This design was run with a modified .lib file in place of the original IHP SG13G2 PDK's. Gate delays, capacitances and power were changed (see the excerpt below), so these are not the results of the original IHP SG13G2. The PDK's .lef, .gds and wire RC files are unchanged.

===== config.mk =====
export PLATFORM = ihp-sg13g2
export DESIGN_NAME = alu_exec_unit_flat
export DESIGN_NICKNAME = d
export VERILOG_FILES = /design/src/rtl/alu_exec_pkg.sv /design/src/rtl/alu_exec_unit_if.sv /design/src/rtl/alu_divider.sv /design/src/rtl/alu_exec_unit.sv /design/src/flat_wrapper.sv
export SDC_FILE = /design/constraint.sdc
export NUM_CORES = 2
export LEC_CHECK = 0
export BUFFER_PORTS_ARGS = -buffer_cell sg13g2_buf_2
export CAP_MARGIN = 20
export CORE_UTILIZATION = 45
export DETAILED_ROUTE_END_ITERATION = 7
export LIB_FILES = /design/modified/sg13g2_stdcell_typ_1p20V_25C.lib
export SLEW_MARGIN = 20
export SYNTH_ARGS = -nofsm -noshare
export SYNTH_HDL_FRONTEND = slang
export SYNTH_SLANG_ARGS = --single-unit
export TNS_END_PERCENT = 20

===== constraint.sdc =====
create_clock -name clk -period 8.55 [get_ports clk]
set_input_delay 0.855 -clock clk [delete_from_list [all_inputs] [get_ports clk]]
set_output_delay 0.855 -clock clk [all_outputs]
set_load 0.02 [all_outputs]

===== src/rtl/alu_exec_pkg.sv =====
// rtl/alu_exec_pkg.sv - op codes, op classes and divider states for the integer execution unit
package alu_exec_pkg;

  localparam logic [5:0] OP_ADD   = 6'b000000;
  localparam logic [5:0] OP_SUB   = 6'b000001;
  localparam logic [5:0] OP_AND   = 6'b000100;
  localparam logic [5:0] OP_OR    = 6'b000101;
  localparam logic [5:0] OP_XOR   = 6'b000110;
  localparam logic [5:0] OP_MUL   = 6'b001000;
  localparam logic [5:0] OP_MULH  = 6'b001001;
  localparam logic [5:0] OP_MULHU = 6'b001010;
  localparam logic [5:0] OP_DIV   = 6'b001100;
  localparam logic [5:0] OP_DIVU  = 6'b001101;
  localparam logic [5:0] OP_REM   = 6'b001110;
  localparam logic [5:0] OP_REMU  = 6'b001111;
  localparam logic [5:0] OP_ADDI  = 6'b100000;
  localparam logic [5:0] OP_SLL   = 6'b100001;
  localparam logic [5:0] OP_SRA   = 6'b100010;
  localparam logic [5:0] OP_SRL   = 6'b100011;
  localparam logic [5:0] OP_SLT   = 6'b100100;
  localparam logic [5:0] OP_SLTU  = 6'b100101;
  localparam logic [5:0] OP_LUI   = 6'b101010;

  typedef enum logic [1:0] {CLS_SHORT, CLS_MUL, CLS_DIV} op_class_t;
  typedef enum logic [1:0] {IDLE, CALC, FIX, DONE} div_state_t;

  // Unknown codes fall into the short class and produce zero.
  function automatic op_class_t decode_class(input logic [5:0] ctl);
    case (ctl)
      OP_MUL, OP_MULH, OP_MULHU:          return CLS_MUL;
      OP_DIV, OP_DIVU, OP_REM, OP_REMU:   return CLS_DIV;
      default:                            return CLS_SHORT;
    endcase
  endfunction

endpackage


===== src/rtl/alu_exec_unit_if.sv =====
// rtl/alu_exec_unit_if.sv - issue and writeback handshake bundle of the execution unit
interface alu_exec_unit_if #(
  parameter int XLEN  = 32,
  parameter int TAG_W = 5
);
  logic             in_valid;
  logic             in_ready;
  logic [5:0]       in_ctl;
  logic [XLEN-1:0]  in_op1;
  logic [XLEN-1:0]  in_op2;
  logic [TAG_W-1:0] in_tag;
  logic             out_valid;
  logic             out_ready;
  logic [XLEN-1:0]  out_res;
  logic [TAG_W-1:0] out_tag;

  modport master (
    output in_valid, in_ctl, in_op1, in_op2, in_tag, out_ready,
    input  in_ready, out_valid, out_res, out_tag
  );

  modport slave (
    input  in_valid, in_ctl, in_op1, in_op2, in_tag, out_ready,
    output in_ready, out_valid, out_res, out_tag
  );
endinterface


===== src/rtl/alu_divider.sv =====
// rtl/alu_divider.sv - iterative radix-2 restoring divider on magnitudes with sign fix-up
module alu_divider
  import alu_exec_pkg::*;
#(
  parameter int XLEN = 32
) (
  input  logic            clk,
  input  logic            rst_n,
  input  logic            flush,
  input  logic            start,
  input  logic            is_signed,
  input  logic            is_rem,
  input  logic [XLEN-1:0] op1,
  input  logic [XLEN-1:0] op2,
  input  logic            ack,
  output logic            idle,
  output logic            done,
  output logic [XLEN-1:0] res
);
  localparam int CW = $clog2(XLEN);

  div_state_t      state_q, state_d;
  logic [CW-1:0]   cnt_q;
  logic [XLEN-1:0] quo_q, rem_q, dvs_q, op1_q, res_q;
  logic            neg_a_q, neg_b_q, bz_q, rem_sel_q;
  logic [XLEN:0]   shifted, diff;
  logic [XLEN-1:0] q_fix, r_fix, fix_res;
  logic            neg_a, neg_b;

  assign neg_a = is_signed & op1[XLEN-1];
  assign neg_b = is_signed & op2[XLEN-1];

  always_ff @(posedge clk or negedge rst_n) begin
    if (!rst_n) state_q <= IDLE;
    else        state_q <= state_d;
  end

  always_comb begin
    state_d = state_q;
    case (state_q)
      IDLE:    if (start) state_d = CALC;
      CALC:    if (cnt_q == CW'(XLEN-1)) state_d = FIX;
      FIX:     state_d = ack ? IDLE : DONE;
      DONE:    if (ack) state_d = IDLE;
      default: state_d = IDLE;
    endcase
    if (flush) state_d = IDLE;
  end

  assign shifted = {rem_q, quo_q[XLEN-1]};
  assign diff    = shifted - {1'b0, dvs_q};

  always_ff @(posedge clk or negedge rst_n) begin
    if (!rst_n) begin
      cnt_q <= '0; quo_q <= '0; rem_q <= '0; dvs_q <= '0; op1_q <= '0; res_q <= '0;
      neg_a_q <= 1'b0; neg_b_q <= 1'b0; bz_q <= 1'b0; rem_sel_q <= 1'b0;
    end else begin
      if (state_q == IDLE && start) begin
        quo_q     <= neg_a ? -op1 : op1;
        dvs_q     <= neg_b ? -op2 : op2;
        rem_q     <= '0;
        cnt_q     <= '0;
        op1_q     <= op1;
        neg_a_q   <= neg_a;
        neg_b_q   <= neg_b;
        bz_q      <= (op2 == '0);
        rem_sel_q <= is_rem;
      end else if (state_q == CALC) begin
        cnt_q <= cnt_q + 1'b1;
        if (!diff[XLEN]) begin
          rem_q <= diff[XLEN-1:0];
          quo_q <= {quo_q[XLEN-2:0], 1'b1};
        end else begin
          rem_q <= shifted[XLEN-1:0];
          quo_q <= {quo_q[XLEN-2:0], 1'b0};
        end
      end else if (state_q == FIX) begin
        res_q <= fix_res;
      end
    end
  end

  // MIN / -1 falls out of the magnitude path naturally; only divide-by-zero needs overriding.
  always_comb begin
    q_fix = (neg_a_q ^ neg_b_q) ? -quo_q : quo_q;
    r_fix = neg_a_q ? -rem_q : rem_q;
    if (bz_q) begin
      q_fix = '1;
      r_fix = op1_q;
    end
    fix_res = rem_sel_q ? r_fix : q_fix;
  end

  assign idle = (state_q == IDLE);
  assign done = (state_q == FIX) || (state_q == DONE);
  assign res  = (state_q == DONE) ? res_q : fix_res;
endmodule


===== src/rtl/alu_exec_unit.sv =====
// rtl/alu_exec_unit.sv - in-order integer execution unit: short ops, pipelined multiply, iterative divide
module alu_exec_unit
  import alu_exec_pkg::*;
#(
  parameter int XLEN    = 32,
  parameter int TAG_W   = 5,
  parameter int MUL_LAT = 3
) (
  input  logic         clk,
  input  logic         rst_n,
  input  logic         flush,
  alu_exec_unit_if.slave io,
  output logic         busy
);
  localparam int NS = MUL_LAT - 1;
  localparam int SW = $clog2(XLEN);

  op_class_t         cls;
  logic              advance, mul_any, fire, mul_signed;
  logic              div_start, div_idle, div_done, div_signed, div_rem;
  logic [SW-1:0]     shamt;
  logic [XLEN-1:0]   short_res, mul_sel, div_res;
  logic [2*XLEN-1:0] mul_a, mul_b, mul_prod;
  logic [NS-1:0]     mul_v;
  logic [XLEN-1:0]   mul_res [NS];
  logic [TAG_W-1:0]  mul_tag [NS];
  logic [TAG_W-1:0]  div_tag;

  assign cls     = decode_class(io.in_ctl);
  assign advance = ~io.out_valid | io.out_ready;
  assign mul_any = |mul_v;
  // Short and divide ops must wait for the mul pipe to drain so results stay in order.
  assign io.in_ready = rst_n & ~flush & advance & div_idle & ((cls == CLS_MUL) | ~mul_any);
  assign fire      = io.in_valid & io.in_ready;
  assign div_start = fire & (cls == CLS_DIV);
  assign busy      = io.out_valid | mul_any | ~div_idle;
  assign shamt     = io.in_op2[SW-1:0];

  always_comb begin
    short_res = '0;
    case (io.in_ctl)
      OP_ADD, OP_ADDI: short_res = io.in_op1 + io.in_op2;
      OP_SUB:          short_res = io.in_op1 - io.in_op2;
      OP_AND:          short_res = io.in_op1 & io.in_op2;
      OP_OR:           short_res = io.in_op1 | io.in_op2;
      OP_XOR:          short_res = io.in_op1 ^ io.in_op2;
      OP_SLL:          short_res = io.in_op1 << shamt;
      OP_SRL:          short_res = io.in_op1 >> shamt;
      OP_SRA:          short_res = $unsigned($signed(io.in_op1) >>> shamt);
      OP_SLT:          short_res = {{(XLEN-1){1'b0}}, $signed(io.in_op1) < $signed(io.in_op2)};
      OP_SLTU:         short_res = {{(XLEN-1){1'b0}}, io.in_op1 < io.in_op2};
      OP_LUI:          short_res = io.in_op2;
      default:         short_res = '0;
    endcase
  end

  assign mul_signed = (io.in_ctl == OP_MULH);
  assign mul_a      = {{XLEN{mul_signed & io.in_op1[XLEN-1]}}, io.in_op1};
  assign mul_b      = {{XLEN{mul_signed & io.in_op2[XLEN-1]}}, io.in_op2};
  assign mul_prod   = mul_a * mul_b;
  assign mul_sel    = (io.in_ctl == OP_MUL) ? mul_prod[XLEN-1:0] : mul_prod[2*XLEN-1:XLEN];

  always_ff @(posedge clk or negedge rst_n) begin
    if (!rst_n) begin
      mul_v <= '0;
      for (int k = 0; k < NS; k++) begin
        mul_res[k] <= '0;
        mul_tag[k] <= '0;
      end
    end else if (flush) begin
      mul_v <= '0;
    end else if (advance) begin
      mul_v[0]   <= fire & (cls == CLS_MUL);
      mul_res[0] <= mul_sel;
      mul_tag[0] <= io.in_tag;
      for (int k = 1; k < NS; k++) begin
        mul_v[k]   <= mul_v[k-1];
        mul_res[k] <= mul_res[k-1];
        mul_tag[k] <= mul_tag[k-1];
      end
    end
  end

  always_ff @(posedge clk or negedge rst_n) begin
    if (!rst_n)         div_tag <= '0;
    else if (div_start) div_tag <= io.in_tag;
  end

  assign div_signed = (io.in_ctl == OP_DIV) || (io.in_ctl == OP_REM);
  assign div_rem    = (io.in_ctl == OP_REM) || (io.in_ctl == OP_REMU);

  alu_divider #(.XLEN(XLEN)) u_div (
    .clk       (clk),
    .rst_n     (rst_n),
    .flush     (flush),
    .start     (div_start),
    .is_signed (div_signed),
    .is_rem    (div_rem),
    .op1       (io.in_op1),
    .op2       (io.in_op2),
    .ack       (advance),
    .idle      (div_idle),
    .done      (div_done),
    .res       (div_res)
  );

  // Issue rules make the three sources mutually exclusive in any one cycle.
  always_ff @(posedge clk or negedge rst_n) begin
    if (!rst_n) begin
      io.out_valid <= 1'b0;
      io.out_res   <= '0;
      io.out_tag   <= '0;
    end else if (flush) begin
      io.out_valid <= 1'b0;
    end else if (advance) begin
      if (mul_v[NS-1]) begin
        io.out_valid <= 1'b1;
        io.out_res   <= mul_res[NS-1];
        io.out_tag   <= mul_tag[NS-1];
      end else if (fire && cls == CLS_SHORT) begin
        io.out_valid <= 1'b1;
        io.out_res   <= short_res;
        io.out_tag   <= io.in_tag;
      end else if (div_done) begin
        io.out_valid <= 1'b1;
        io.out_res   <= div_res;
        io.out_tag   <= div_tag;
      end else begin
        io.out_valid <= 1'b0;
      end
    end
  end
endmodule


===== src/flat_wrapper.sv =====
// flat-port wrapper written by rule: the top's interface ports become plain ports
module alu_exec_unit_flat import alu_exec_pkg::*;
#(
  parameter int XLEN    = 32,
  parameter int TAG_W   = 5,
  parameter int MUL_LAT = 3
)
  (clk, rst_n, flush, busy, io_in_valid, io_in_ctl, io_in_op1, io_in_op2, io_in_tag, io_out_ready, io_in_ready, io_out_valid, io_out_res, io_out_tag);
  alu_exec_unit_if #(.XLEN(XLEN), .TAG_W(TAG_W)) io_i ();
  input  logic clk;
  input  logic rst_n;
  input  logic flush;
  output logic busy;
  input wire logic [$bits(io_i.in_valid)-1:0] io_in_valid;
  input wire logic [$bits(io_i.in_ctl)-1:0] io_in_ctl;
  input wire logic [$bits(io_i.in_op1)-1:0] io_in_op1;
  input wire logic [$bits(io_i.in_op2)-1:0] io_in_op2;
  input wire logic [$bits(io_i.in_tag)-1:0] io_in_tag;
  input wire logic [$bits(io_i.out_ready)-1:0] io_out_ready;
  output wire logic [$bits(io_i.in_ready)-1:0] io_in_ready;
  output wire logic [$bits(io_i.out_valid)-1:0] io_out_valid;
  output wire logic [$bits(io_i.out_res)-1:0] io_out_res;
  output wire logic [$bits(io_i.out_tag)-1:0] io_out_tag;
  assign io_i.in_valid = io_in_valid;
  assign io_i.in_ctl = io_in_ctl;
  assign io_i.in_op1 = io_in_op1;
  assign io_i.in_op2 = io_in_op2;
  assign io_i.in_tag = io_in_tag;
  assign io_i.out_ready = io_out_ready;
  assign io_in_ready = io_i.in_ready;
  assign io_out_valid = io_i.out_valid;
  assign io_out_res = io_i.out_res;
  assign io_out_tag = io_i.out_tag;
  alu_exec_unit #(.XLEN(XLEN), .TAG_W(TAG_W), .MUL_LAT(MUL_LAT)) u_core (.clk(clk), .rst_n(rst_n), .flush(flush), .io(io_i), .busy(busy));
endmodule

===== ihp-sg13g2_excerpts/config.mk =====
# From ihp-sg13g2/config.mk (excerpt)
# A value set with ?= is a default, which the design's own settings replace.
export DONT_USE_CELLS += \
sg13g2_lgcp_1 \
sg13g2_sighold \
sg13g2_slgcp_1 \
sg13g2_dfrbp_2
export IO_PLACER_V ?= Metal2
export IO_PLACER_H ?= Metal3
export CORE_MARGIN ?= 17.5
export PLACE_DENSITY ?= 0.65
export MIN_ROUTING_LAYER    ?= Metal2
export MAX_ROUTING_LAYER    ?= Metal5

===== ihp-sg13g2_excerpts/tech.lef =====
# From ihp-sg13g2/lef/sg13g2_tech.lef (excerpt)
LAYER Metal2
  TYPE ROUTING ;
  DIRECTION VERTICAL ;
  PITCH 0.48 ;
  WIDTH 0.20 ;
END Metal2
LAYER Metal3
  TYPE ROUTING ;
  DIRECTION HORIZONTAL ;
  PITCH 0.42 ;
  WIDTH 0.20 ;
END Metal3
LAYER Metal4
  TYPE ROUTING ;
  DIRECTION VERTICAL ;
  PITCH 0.48 ;
  WIDTH 0.20 ;
END Metal4
LAYER Metal5
  TYPE ROUTING ;
  DIRECTION HORIZONTAL ;
  PITCH 0.42 ;
  WIDTH 0.20 ;
END Metal5
# From ihp-sg13g2/lef/sg13g2_stdcell.lef (excerpt)
SITE CoreSite
  CLASS CORE ;
  SIZE 0.48 BY 3.78 ;
END CoreSite

===== ihp-sg13g2_excerpts/setRC.tcl =====
# From ihp-sg13g2/setRC.tcl (excerpt)
# kohm/um and pF/um, for estimates until the routed wires are extracted.
set_layer_rc -layer Metal2 -resistance 2.53519E-03 -capacitance 1.69121E-04
set_layer_rc -layer Metal3 -resistance 1.54329E-03 -capacitance 1.82832E-04
set_layer_rc -layer Metal4 -resistance 6.31424E-04 -capacitance 1.66454E-04
set_layer_rc -layer Metal5 -resistance 6.84051E-04 -capacitance 8.57431E-05
set_wire_rc -signal -resistance 2.07259E-03 -capacitance 1.73072E-04
set_wire_rc -clock -resistance 2.48603E-03 -capacitance 1.44812E-04

===== ihp-sg13g2_excerpts/modified/cells.lib =====
/* modified .lib: these are not the original PDK's values */
/* Excerpt of the modified library that the flow read. It holds, for a selection of cell families,
   the type with the most instances after synthesis. It also covers part of the worst setup path
   after synthesis. Some of that path's arcs have their delay table, with only the index points near
   the path's slews and loads. Of an arc's conditions, only those that set its delay on the path are
   kept. The other tables are samples, cut to their first index points. Everything else is left out.
   */
/* /design/modified/sg13g2_stdcell_typ_1p20V_25C.lib (modified) */
library (sg13g2_stdcell_typ_1p20V_25C) {
  delay_model : table_lookup;
  capacitive_load_unit (1,pf);
  leakage_power_unit : "1pW";
  time_unit : "1ns";
  voltage_unit : "1V";
  input_threshold_pct_fall : 50;
  input_threshold_pct_rise : 50;
  nom_voltage : 1.2;
  output_threshold_pct_fall : 50;
  output_threshold_pct_rise : 50;
  slew_lower_threshold_pct_fall : 20;
  slew_lower_threshold_pct_rise : 20;
  slew_upper_threshold_pct_fall : 80;
  slew_upper_threshold_pct_rise : 80;
  power_lut_template (POWER_7x7ds1) {
    variable_1 : input_transition_time;
    variable_2 : total_output_net_capacitance;
  }
  lu_table_template (TIMING_DELAY_7x7ds1) {
    variable_1 : input_net_transition;
    variable_2 : total_output_net_capacitance;
  }
  power_lut_template (passive_POWER_7x1ds1) {
    variable_1 : input_transition_time;
  }
  cell (sg13g2_a21oi_1) {
    area : 9.072;
    cell_leakage_power : 162.557;
    pin (Y) {
      direction : "output";
      function : "!((A1*A2)+B1)";
      timing () {
        related_pin : "A2";
        timing_sense : negative_unate;
        timing_type : combinational;
        cell_rise (TIMING_DELAY_7x7ds1) {
          index_1 ("0.0186, 0.0966, 0.174");
          index_2 ("0.001, 0.0234, 0.039");
          values ( \
            "0.0681324, 0.231199, 0.34323", \
            "0.103074, 0.27235, 0.384555", \
            "0.124169, 0.30687, 0.420155" \
          );
        }
      }
    }
    pin (A1) {
      direction : "input";
      capacitance : 0.00313448;
      rise_capacitance : 0.00310536;
      fall_capacitance : 0.0031636;
    }
    pin (A2) {
      direction : "input";
      capacitance : 0.00317147;
      rise_capacitance : 0.00321965;
      fall_capacitance : 0.00312329;
    }
    pin (B1) {
      direction : "input";
      capacitance : 0.00299342;
      rise_capacitance : 0.00306675;
      fall_capacitance : 0.0029201;
    }
  }
  cell (sg13g2_and2_1) {
    area : 9.072;
    cell_leakage_power : 302.742;
    pin (X) {
      direction : "output";
      function : "(A*B)";
    }
    pin (A) {
      direction : "input";
      capacitance : 0.00305107;
      rise_capacitance : 0.00305324;
      fall_capacitance : 0.00304889;
    }
    pin (B) {
      direction : "input";
      capacitance : 0.00304334;
      rise_capacitance : 0.0031074;
      fall_capacitance : 0.00297929;
    }
  }
  cell (sg13g2_and3_1) {
    area : 12.7008;
    pin (X) {
      direction : "output";
      function : "(A*B*C)";
      timing () {
        related_pin : "A";
        timing_sense : positive_unate;
        timing_type : combinational;
        cell_rise (TIMING_DELAY_7x7ds1) {
          index_1 ("0.0966, 0.174, 0.3294");
          index_2 ("0.001, 0.0234");
          values ( \
            "0.193503, 0.314531", \
            "0.23031, 0.353778", \
            "0.283742, 0.410893" \
          );
        }
      }
    }
    pin (A) {
      direction : "input";
      capacitance : 0.00304286;
      rise_capacitance : 0.00303432;
      fall_capacitance : 0.0030514;
    }
    pin (B) {
      direction : "input";
      capacitance : 0.00301729;
      rise_capacitance : 0.00306784;
      fall_capacitance : 0.00296675;
    }
    pin (C) {
      direction : "input";
      capacitance : 0.00302698;
      rise_capacitance : 0.00309193;
      fall_capacitance : 0.00296202;
    }
  }
  cell (sg13g2_buf_1) {
    area : 7.2576;
    cell_leakage_power : 227.253;
    pin (X) {
      direction : "output";
      function : "A";
      timing () {
        related_pin : "A";
        timing_sense : positive_unate;
        timing_type : combinational;
        cell_rise (TIMING_DELAY_7x7ds1) {
          index_1 ("0.0186, 0.0966");
          index_2 ("0.001, 0.0234, 0.039");
          values ( \
            "0.0472159, 0.109549, 0.150946", \
            "0.0788256, 0.141767, 0.183231" \
          );
        }
      }
    }
    pin (A) {
      direction : "input";
      capacitance : 0.0027387;
      rise_capacitance : 0.0027742;
      fall_capacitance : 0.0027032;
    }
  }
  cell (sg13g2_dfrbpq_1) {
    area : 48.9888;
    cell_leakage_power : 1148.66;
    pin (Q) {
      direction : "output";
      function : "IQ";
      timing () {
        related_pin : "CLK";
        timing_sense : non_unate;
        timing_type : rising_edge;
        cell_rise (TIMING_DELAY_7x7ds1) {
          index_1 ("0.0186, 0.0966");
          index_2 ("0.001, 0.0234, 0.039");
          values ( \
            "0.232905, 0.330118, 0.394659", \
            "0.288886, 0.386956, 0.45167" \
          );
        }
      }
    }
    pin (CLK) {
      direction : "input";
      capacitance : 0.00360058;
      rise_capacitance : 0.00386016;
      fall_capacitance : 0.00329775;
      internal_power () {
        rise_power (passive_POWER_7x1ds1) {
          index_1 ("0.0186, 0.0966, 0.174");
          values ( \
            "0.010384, 0.0100209, 0.0100457" \
          );
        }
      }
    }
    pin (D) {
      direction : "input";
      capacitance : 0.00184551;
      rise_capacitance : 0.00183239;
      fall_capacitance : 0.00185864;
    }
    pin (RESET_B) {
      direction : "input";
      capacitance : 0.00661266;
      rise_capacitance : 0.00662557;
      fall_capacitance : 0.00660189;
    }
    ff (IQ,IQN) {
      clear : "RESET_B'";
      clocked_on : "CLK";
      next_state : "D";
    }
  }
  cell (sg13g2_inv_1) {
    area : 5.4432;
    cell_leakage_power : 125.376;
    pin (Y) {
      direction : "output";
      function : "!(A)";
      timing () {
        related_pin : "A";
        timing_sense : negative_unate;
        timing_type : combinational;
        cell_rise (TIMING_DELAY_7x7ds1) {
          index_1 ("0.0186, 0.0966");
          index_2 ("0.001, 0.0234");
          values ( \
            "0.03496, 0.144325", \
            "0.0677168, 0.216544" \
          );
        }
      }
    }
    pin (A) {
      direction : "input";
      capacitance : 0.00324022;
      rise_capacitance : 0.0032987;
      fall_capacitance : 0.00318175;
    }
  }
  cell (sg13g2_mux2_1) {
    area : 18.144;
    cell_leakage_power : 325.167;
    pin (X) {
      direction : "output";
      function : "(!S*A0)+(S*A1)";
      timing () {
        related_pin : "S";
        timing_sense : negative_unate;
        timing_type : combinational;
        when : "(A0 * !A1)";
        cell_fall (TIMING_DELAY_7x7ds1) {
          index_1 ("0.3294, 0.6408, 1.263");
          index_2 ("0.001, 0.0234");
          values ( \
            "0.273014, 0.353511", \
            "0.327469, 0.407995", \
            "0.40289, 0.484292" \
          );
        }
      }
    }
    pin (A0) {
      direction : "input";
      capacitance : 0.00322544;
      rise_capacitance : 0.00327469;
      fall_capacitance : 0.00317617;
    }
    pin (A1) {
      direction : "input";
      capacitance : 0.00334615;
      rise_capacitance : 0.0033952;
      fall_capacitance : 0.00329709;
    }
    pin (S) {
      direction : "input";
      capacitance : 0.00585836;
      rise_capacitance : 0.00591204;
      fall_capacitance : 0.00580467;
    }
  }
  cell (sg13g2_nand2_1) {
    area : 7.2576;
    cell_leakage_power : 194.177;
    pin (Y) {
      direction : "output";
      function : "!(A*B)";
      timing () {
        related_pin : "B";
        timing_sense : negative_unate;
        timing_type : combinational;
        cell_fall (TIMING_DELAY_7x7ds1) {
          index_1 ("0.0966, 0.174, 0.3294");
          index_2 ("0.001, 0.0234");
          values ( \
            "0.053725, 0.148554", \
            "0.0665741, 0.176723", \
            "0.0830998, 0.222827" \
          );
        }
      }
      internal_power () {
        related_pin : "B";
        rise_power (POWER_7x7ds1) {
          index_1 ("0.0186, 0.0966");
          index_2 ("0.001, 0.0234, 0.039");
          values ( \
            "0.00214833, 0.00231082, 0.00228364", \
            "0.00198032, 0.00216089, 0.00216662" \
          );
        }
      }
    }
    pin (A) {
      direction : "input";
      capacitance : 0.00406916;
      rise_capacitance : 0.00412797;
      fall_capacitance : 0.00401035;
    }
    pin (B) {
      direction : "input";
      capacitance : 0.00419915;
      rise_capacitance : 0.0043654;
      fall_capacitance : 0.00403288;
    }
  }
  cell (sg13g2_nor2_1) {
    area : 7.2576;
    cell_leakage_power : 186.578;
    pin (Y) {
      direction : "output";
      function : "!(A+B)";
    }
    pin (A) {
      direction : "input";
      capacitance : 0.00416573;
      rise_capacitance : 0.00412669;
      fall_capacitance : 0.00420478;
    }
    pin (B) {
      direction : "input";
      capacitance : 0.00399911;
      rise_capacitance : 0.00410009;
      fall_capacitance : 0.00389812;
    }
  }
  cell (sg13g2_nor4_1) {
    area : 10.8864;
    pin (Y) {
      direction : "output";
      function : "!(A+B+C+D)";
      timing () {
        related_pin : "B";
        timing_sense : negative_unate;
        timing_type : combinational;
        cell_rise (TIMING_DELAY_7x7ds1) {
          index_1 ("0.0186, 0.0966, 0.174");
          index_2 ("0.001, 0.0234, 0.039");
          values ( \
            "0.133168, 0.453379, 0.67327", \
            "0.163242, 0.484928, 0.705538", \
            "0.183354, 0.510133, 0.731204" \
          );
        }
      }
    }
    pin (A) {
      direction : "input";
      capacitance : 0.00409185;
      rise_capacitance : 0.00404479;
      fall_capacitance : 0.00413889;
    }
    pin (B) {
      direction : "input";
      capacitance : 0.00411411;
      rise_capacitance : 0.0041016;
      fall_capacitance : 0.0041266;
    }
    pin (C) {
      direction : "input";
      capacitance : 0.00407209;
      rise_capacitance : 0.00409105;
      fall_capacitance : 0.00405312;
    }
    pin (D) {
      direction : "input";
      capacitance : 0.00388065;
      rise_capacitance : 0.00400651;
      fall_capacitance : 0.0037548;
    }
  }
  cell (sg13g2_o21ai_1) {
    area : 9.072;
    cell_leakage_power : 188.694;
    pin (Y) {
      direction : "output";
      function : "!((A1+A2)*B1)";
      timing () {
        related_pin : "A2";
        timing_sense : negative_unate;
        timing_type : combinational;
        cell_rise (TIMING_DELAY_7x7ds1) {
          index_1 ("0.0186, 0.0966, 0.174, 0.3294");
          index_2 ("0.001, 0.0234");
          values ( \
            "0.0906499, 0.335364", \
            "0.136241, 0.390588", \
            "0.16824, 0.444532", \
            "0.214405, 0.544813" \
          );
        }
      }
    }
    pin (A1) {
      direction : "input";
      capacitance : 0.00475389;
      rise_capacitance : 0.00488449;
      fall_capacitance : 0.00462328;
    }
    pin (A2) {
      direction : "input";
      capacitance : 0.00471025;
      rise_capacitance : 0.00497383;
      fall_capacitance : 0.00444666;
    }
    pin (B1) {
      direction : "input";
      capacitance : 0.00452558;
      rise_capacitance : 0.00465246;
      fall_capacitance : 0.00439869;
    }
  }
  cell (sg13g2_or2_1) {
    area : 9.072;
    cell_leakage_power : 164.3;
    pin (X) {
      direction : "output";
      function : "(A+B)";
      timing () {
        related_pin : "A";
        timing_sense : positive_unate;
        timing_type : combinational;
        cell_fall (TIMING_DELAY_7x7ds1) {
          index_1 ("0.0186, 0.0966");
          index_2 ("0.001, 0.0234");
          values ( \
            "0.0927283, 0.157376", \
            "0.122088, 0.187558" \
          );
        }
      }
    }
    pin (A) {
      direction : "input";
      capacitance : 0.00293781;
      rise_capacitance : 0.00292657;
      fall_capacitance : 0.00294905;
    }
    pin (B) {
      direction : "input";
      capacitance : 0.00273357;
      rise_capacitance : 0.00279526;
      fall_capacitance : 0.00267187;
    }
  }
  cell (sg13g2_xnor2_1) {
    area : 14.5152;
    cell_leakage_power : 334.999;
    pin (Y) {
      direction : "output";
      function : "!(A^B)";
      timing () {
        related_pin : "B";
        timing_sense : positive_unate;
        timing_type : combinational;
        when : "A";
        cell_rise (TIMING_DELAY_7x7ds1) {
          index_1 ("0.0186, 0.0966, 0.174, 0.3294");
          index_2 ("0.001, 0.0234, 0.039");
          values ( \
            "0.111638, 0.221229, 0.291435", \
            "0.164543, 0.276606, 0.347464", \
            "0.199554, 0.313083, 0.38428", \
            "0.249006, 0.36663, 0.437485" \
          );
        }
      }
      timing () {
        related_pin : "B";
        timing_sense : non_unate;
        timing_type : combinational;
        cell_rise (TIMING_DELAY_7x7ds1) {
          index_1 ("0.0186, 0.0966, 0.174, 0.3294");
          index_2 ("0.001, 0.0234");
          values ( \
            "0.0773096, 0.295544", \
            "0.12372, 0.354606", \
            "0.152827, 0.410815", \
            "0.192221, 0.509217" \
          );
        }
      }
      internal_power () {
        related_pin : "B";
        rise_power (POWER_7x7ds1) {
          index_1 ("0.0186, 0.0966, 0.174");
          index_2 ("0.001, 0.0234, 0.039");
          values ( \
            "0.0120115, 0.0119616, 0.0116891", \
            "0.0115024, 0.0117404, 0.0116826", \
            "0.0115108, 0.0117615, 0.0116784" \
          );
        }
      }
    }
    pin (A) {
      direction : "input";
      capacitance : 0.00590288;
      rise_capacitance : 0.00593773;
      fall_capacitance : 0.00586803;
    }
    pin (B) {
      direction : "input";
      capacitance : 0.00534273;
      rise_capacitance : 0.00536509;
      fall_capacitance : 0.00532036;
    }
  }
}

(results with the modified .lib)
# Cells and area after synthesis, for the excerpt's cell types
# synth_cell_usage
lib_cell	count	total_area_um2
nand2_1	2102	15255.5
xnor2_1	1851	26867.6
o21ai_1	1440	13063.7
nor2_1	988	7170.5
buf_1	959	6960.0
a21oi_1	810	7348.3
and2_1	326	2957.5
inv_1	305	1660.2
dfrbpq_1	290	14206.8
or2_1	260	2358.7
mux2_1	233	4227.6
and3_1	77	978.0
nor4_1	64	696.7
types not in the excerpt (30)	2907	34936.2
all cells	12612	138687.2

# Slew, load and delay along the worst setup path after synthesis
# Ideal clock, no wire load.
# synth_launch
kind	input to register
port_arrival_ns	0.8550
# synth_arcs
lib_cell	pins	edge_in_out	input_transition_ns	output_load_pF	cell_delay_ns	out_arrival_ns
buf_4	A->X	fall->fall	0.0000	0.0174	0.0616	0.9166
or2_1	A->X	fall->fall	0.0264	0.0031	0.1018	1.0184
buf_2	A->X	fall->fall	0.0283	0.0122	0.0766	1.0949
buf_4	A->X	fall->fall	0.0306	0.0388	0.0898	1.1847
nor4_1	B->Y	fall->rise	0.0420	0.0152	0.3462	1.5309
mux2_1	S->X	rise->fall	0.3735	0.0053	0.2963	1.8271
xnor2_1	B->Y	fall->rise	0.0518	0.0161	0.2480	2.0751
and3_1	A->X	rise->rise	0.2813	0.0028	0.2772	2.3523
buf_1	A->X	rise->rise	0.0625	0.0131	0.0989	2.4512
o21ai_1	A1->Y	rise->fall	0.0606	0.0031	0.1089	2.5601
a21oi_1	A2->Y	fall->rise	0.0796	0.0138	0.1916	2.7517
xnor2_1	B->Y	rise->rise	0.1780	0.0054	0.2230	2.9747
[... 15 more ...]	--	--	--	--	--	--
o21ai_1	A1->Y	fall->rise	0.0922	0.0072	0.2140	6.7859
a221oi_1	A1->Y	rise->fall	0.1752	0.0057	0.1704	6.9562
a21oi_2	B1->Y	fall->rise	0.1330	0.0120	0.1368	7.0931
nor3_2	B->Y	rise->fall	0.1137	0.0085	0.0829	7.1760
o21ai_1	A1->Y	fall->rise	0.0651	0.0119	0.2502	7.4262
a21oi_2	A1->Y	rise->fall	0.2438	0.0089	0.1445	7.5707
o21ai_1	A2->Y	fall->rise	0.1010	0.0092	0.2321	7.8028
a22oi_1	B1->Y	rise->fall	0.2087	0.0044	0.1303	7.9331
o21ai_1	A2->Y	fall->rise	0.0950	0.0054	0.1848	8.1179
xnor2_1	B->Y	rise->rise	0.1529	0.0044	0.2070	8.3249
nand2_1	B->Y	rise->fall	0.1438	0.0030	0.0709	8.3958
a22oi_1	B1->Y	fall->rise	0.0401	0.0018	0.0873	8.4832
# synth_capture
arrival_ns	8.4832
t_required_ns	8.3518
setup_slack_ns	-0.1314

(results with the modified .lib)
==> key figures <==
STA
  • Hold_ws: between 0.4 and 0.5 ns
  • Skew final: roughly 0.0080 ns
  • FMAX: 108.4 MHz
  • Worst rel slew slack: between 50% and 60%
  • Tmin final: between 9 and 10 ns
  • Final period util: 107.9%
  • Final hold viol count: 0
  • Slew Viols, Final: 0
  • Setup ws final: -0.6739 ns
  • RSZ-0062 raised after global routing: true
  • Max-fanout violation count: 0
  • Endpoints failing setup: 10
  • Worst-Margin Slew: between 1 and 1.5 ns

Min path
  • Hold wc startpoint: u_core.io.out_res[20]$_DFFE_PN0P_
  • Hold Crit Class: flop to flop

Final layout
  • Fraction of layout cells with a size suffix above 1: between 8 and 9%
  • Fin util: ~57%
  • Nets: approximately 17000
  • Finished Cell Area: 173200 um2
  • Area Overhead vs Synth: 24.84%

Place
  • DP Worst Slack: -1.222 ns
  • Dpl hpwl: ~390000 um
  • RePlAce Congestion: between 0.6 and 0.7
  • IO buf count: around 120
  • Post-DP Area: roughly 170000 um2

Global route
  • Global Route Metal3 Usage: 24.88%
  • Largest net degree at the start of global routing: 9
  • Antenna violations before repair: 1
  • GRT Overall Usage: about 16%
  • Global routing's busiest layer: Metal2
  • Remaining Overflow, GRT: 0
  • First-pass GRT wire length: around 660000 um
  • Metal4 usage: about 2.7%
  • Metal2 Track Usage GR: 36.27%
  • Vias in the first global route: 93610

Detailed routing
  • # DRC: 0
  • DR vias/cell: between 6 and 7
  • Wire length on Metal4: 53640 um
  • Metal2 wire length: around 200000 um
  • Metal3 routed WL: ~190000 um
  • First-pass detailed-route iteration total: 6
  • Wirelength per Cell: roughly 27 um
  • Final wirelength: 446200 um
  • Antenna Nets Post-Route: 0
  • DR iter-0 viols: slightly below 9000
  • Via Count: 102700

Setup path
  • CP peak stage delay: 0.36 ns
  • CP max stage cell: xnor2_1
  • Crit Path Category: primary input to flop
  • Critical R2R Launch: u_core.u_div.dvs_q[0]$_DFFE_PN0P_
  • CP most frequent cell: buf_1
  • Startpoint Class: primary input
  • CP Capture Type: flop
  • Worst EP arrival: between 9 and 10 ns
  • Critical path's top delay family: buffers and inverters
  • Buffers & Inverters on Critical Path: 36
  • Largest fanout on the critical path: 7
  • Required @ worst endpoint: around 8.6 ns
  • Worst Setup SP: io_in_op1[9]

Floorplan
  • Tapcells: 0
  • Die Footprint: 348300 um2
  • Placeable Area: between 300000 and 400000 um2
  • Die X: ~590 um
  • Die height: a little under 600 um
  • # IOs: 120
  • FP Rows: ~150
  • Initial core utilization: 45.29%

Synth
  • Post-synth top area cell: xnor2_1
  • Mapped Area: 138700 um2
  • Ys flop type: dfrbpq_1
  • #FFs+latches synth: between 200 and 300
  • Library cells used by synthesis: 43
  • Yosys top cell area share: 19.37%
  • Yosys warnings: 1
  • Sequential area share after synthesis: approximately a tenth
  • Synth area leaders: xnor2_1, nand2_1, dfrbpq_1, o21ai_1, xor2_1
  • Synthesized instance count: 12610
  • Avg Inst Size Synth: roughly 11 um2
  • Net count after synthesis: 12690

Run status
  • Failing checks: negative setup slack
  • Status: finished with violations

Clock network
  • Clk sinks: 290
  • Clk slew on worst S/H paths: 0.03 ns
  • CTS tree: built
  • Max clock buf depth: 3
  • Clk Latency, worst-skew pair: ~0.28 ns
  • H-tree depth: 3
  • CTS Buf Count: 46
  • Hold Buf Count CTS: 0
  • Clk root buf: buf_16

Job
  • Max Cap Viol: 0
==> worst min-delay path, stage by stage, from the launching register on <==
cell	delay (ns)
dfrbpq_1	0.26
nand2_1	0.04
o21ai_1	0.06
==> flip-flops by register name, indices dropped and copies added (netlist names) <==
| register | count |
|---|---|
| u_core.mul_res | 64 |
| u_core.io.out_res | 32 |
| u_core.u_div.rem_sel_q | 1 |
| u_core.io.out_tag | 5 |
| u_core.u_div.dvs_q | 32 |
| u_core.u_div.cnt_q | 5 |
| u_core.u_div.rem_q | 32 |
| u_core.u_div.op1_q | 32 |
| u_core.div_tag | 5 |
| u_core.mul_tag | 10 |
| u_core.u_div.neg_b_q | 1 |
| u_core.u_div.bz_q | 1 |
| u_core.u_div.state_q | 2 |
| u_core.mul_v | 2 |
| u_core.u_div.res_q | 32 |
| u_core.u_div.neg_a_q | 1 |
| u_core.u_div.quo_q | 32 |
| u_core.io.out_valid | 1 |
==> kinds of logic after synthesis <==
family | share of synthesized area [%]
AND/OR/NAND/NOR | 30.23
AO/OA/AOI/OAI | 20.96
flip-flops | 10.24
XOR/XNOR | 25.59
multiplexers | 3.145
buffers and inverters | 9.832
==> metrics by stage <==
step,TNS [ns],std cells
floorplan,-0.04779,12610
global placement,-13.07,16300
detailed placement,-13.00,16300
CTS,-0.6785,16620
global route,-13.35,16690
finish,-3.433,16690
==> cells in the mapped netlist (2+ instances only) <==
| master | instances |
|---|---|
| or3_1 | 67 |
| nor2_2 | 2 |
| and3_1 | 77 |
| inv_2 | 4 |
| a21o_1 | 272 |
| buf_2 | 155 |
| xor2_1 | 594 |
| buf_1 | 959 |
| nor2_1 | 988 |
| nand2_2 | 13 |
| nor3_1 | 200 |
| nor3_2 | 3 |
| buf_8 | 69 |
| inv_1 | 305 |
| a21oi_1 | 810 |
| a22oi_1 | 291 |
| nand3b_1 | 33 |
| nand3_1 | 240 |
| buf_16 | 6 |
| buf_4 | 115 |
| mux4_1 | 3 |
| or4_1 | 17 |
| a21oi_2 | 11 |
| xnor2_1 | 1851 |
| nand4_1 | 215 |
| a221oi_1 | 129 |
| nand2b_1 | 261 |
| dfrbpq_1 | 290 |
| nor2b_1 | 163 |
| o21ai_1 | 1440 |
| nand2_1 | 2102 |
| nand2b_2 | 2 |
| and4_1 | 36 |
| nor4_1 | 64 |
| and2_1 | 326 |
| or2_1 | 260 |
| mux2_1 | 233 |
==> cells in the final DEF (no fill, tap or decap), types with 261 or more instances in the layout <==
cell | Yosys | final
buf_1 | 959 | 4146
nand2_1 | 2102 | 2098
xnor2_1 | 1851 | 1851
o21ai_1 | 1440 | 1440
nor2_1 | 988 | 972
buf_2 | 155 | 943
a21oi_1 | 810 | 781
xor2_1 | 594 | 594
and2_1 | 326 | 324
inv_1 | 305 | 302
a22oi_1 | 291 | 291
dfrbpq_1 | 290 | 289
a21o_1 | 272 | 270
nand2b_1 | 261 | 261
==> final cells by class <==
| type | count | area, um2 |
|---|---|---|
| fillers | 18280 | 133100 |
| multi-input cells | 10710 | 111200 |
| repair buffers | 5330 | 43740 |
| flip-flops and latches | 290 | 14210 |
| clock buffers | 50 | 2268 |
| inverters | 310 | 1706 |
| diodes | 3 | 16.33 |
==> what timing repair did <==
item                       4_1_cts  5_1_grt
setup buffers                  265       97
gates resized for setup        101      122
pin swaps                      211      197
setup endpoints to repair       15       60
==> final timing paths <==
path / end / slack, ns / cells after the start
setup / recovery: u_core.mul_res[61]$_DFFE_PN0P_ / -0.67 / 68
hold / removal: u_core.io.out_res[20]$_DFFE_PN0P_ / 0.43 / 2
setup reg to reg: u_core.u_div.rem_q[12]$_DFFE_PN0P_ / 0.36 / 38
hold reg to reg: u_core.io.out_res[20]$_DFFE_PN0P_ / 0.43 / 2
max in group asynchronous: u_core.io.out_res[8]$_DFFE_PN0P_ / 5.94 / 7
min in group asynchronous: u_core.u_div.dvs_q[26]$_DFFE_PN0P_ / 1.29 / 2
==> routing by layer <==
metal	share of wire (%)	vias up
Metal4	12	254
Metal1	-	50080
Metal2	44	45880
Metal3	43	6511
Metal5	1.2	-
Power is left out: the tool's default activity adds up to more than one toggle a clock period on the data nets, which glitch-free logic cannot reach.
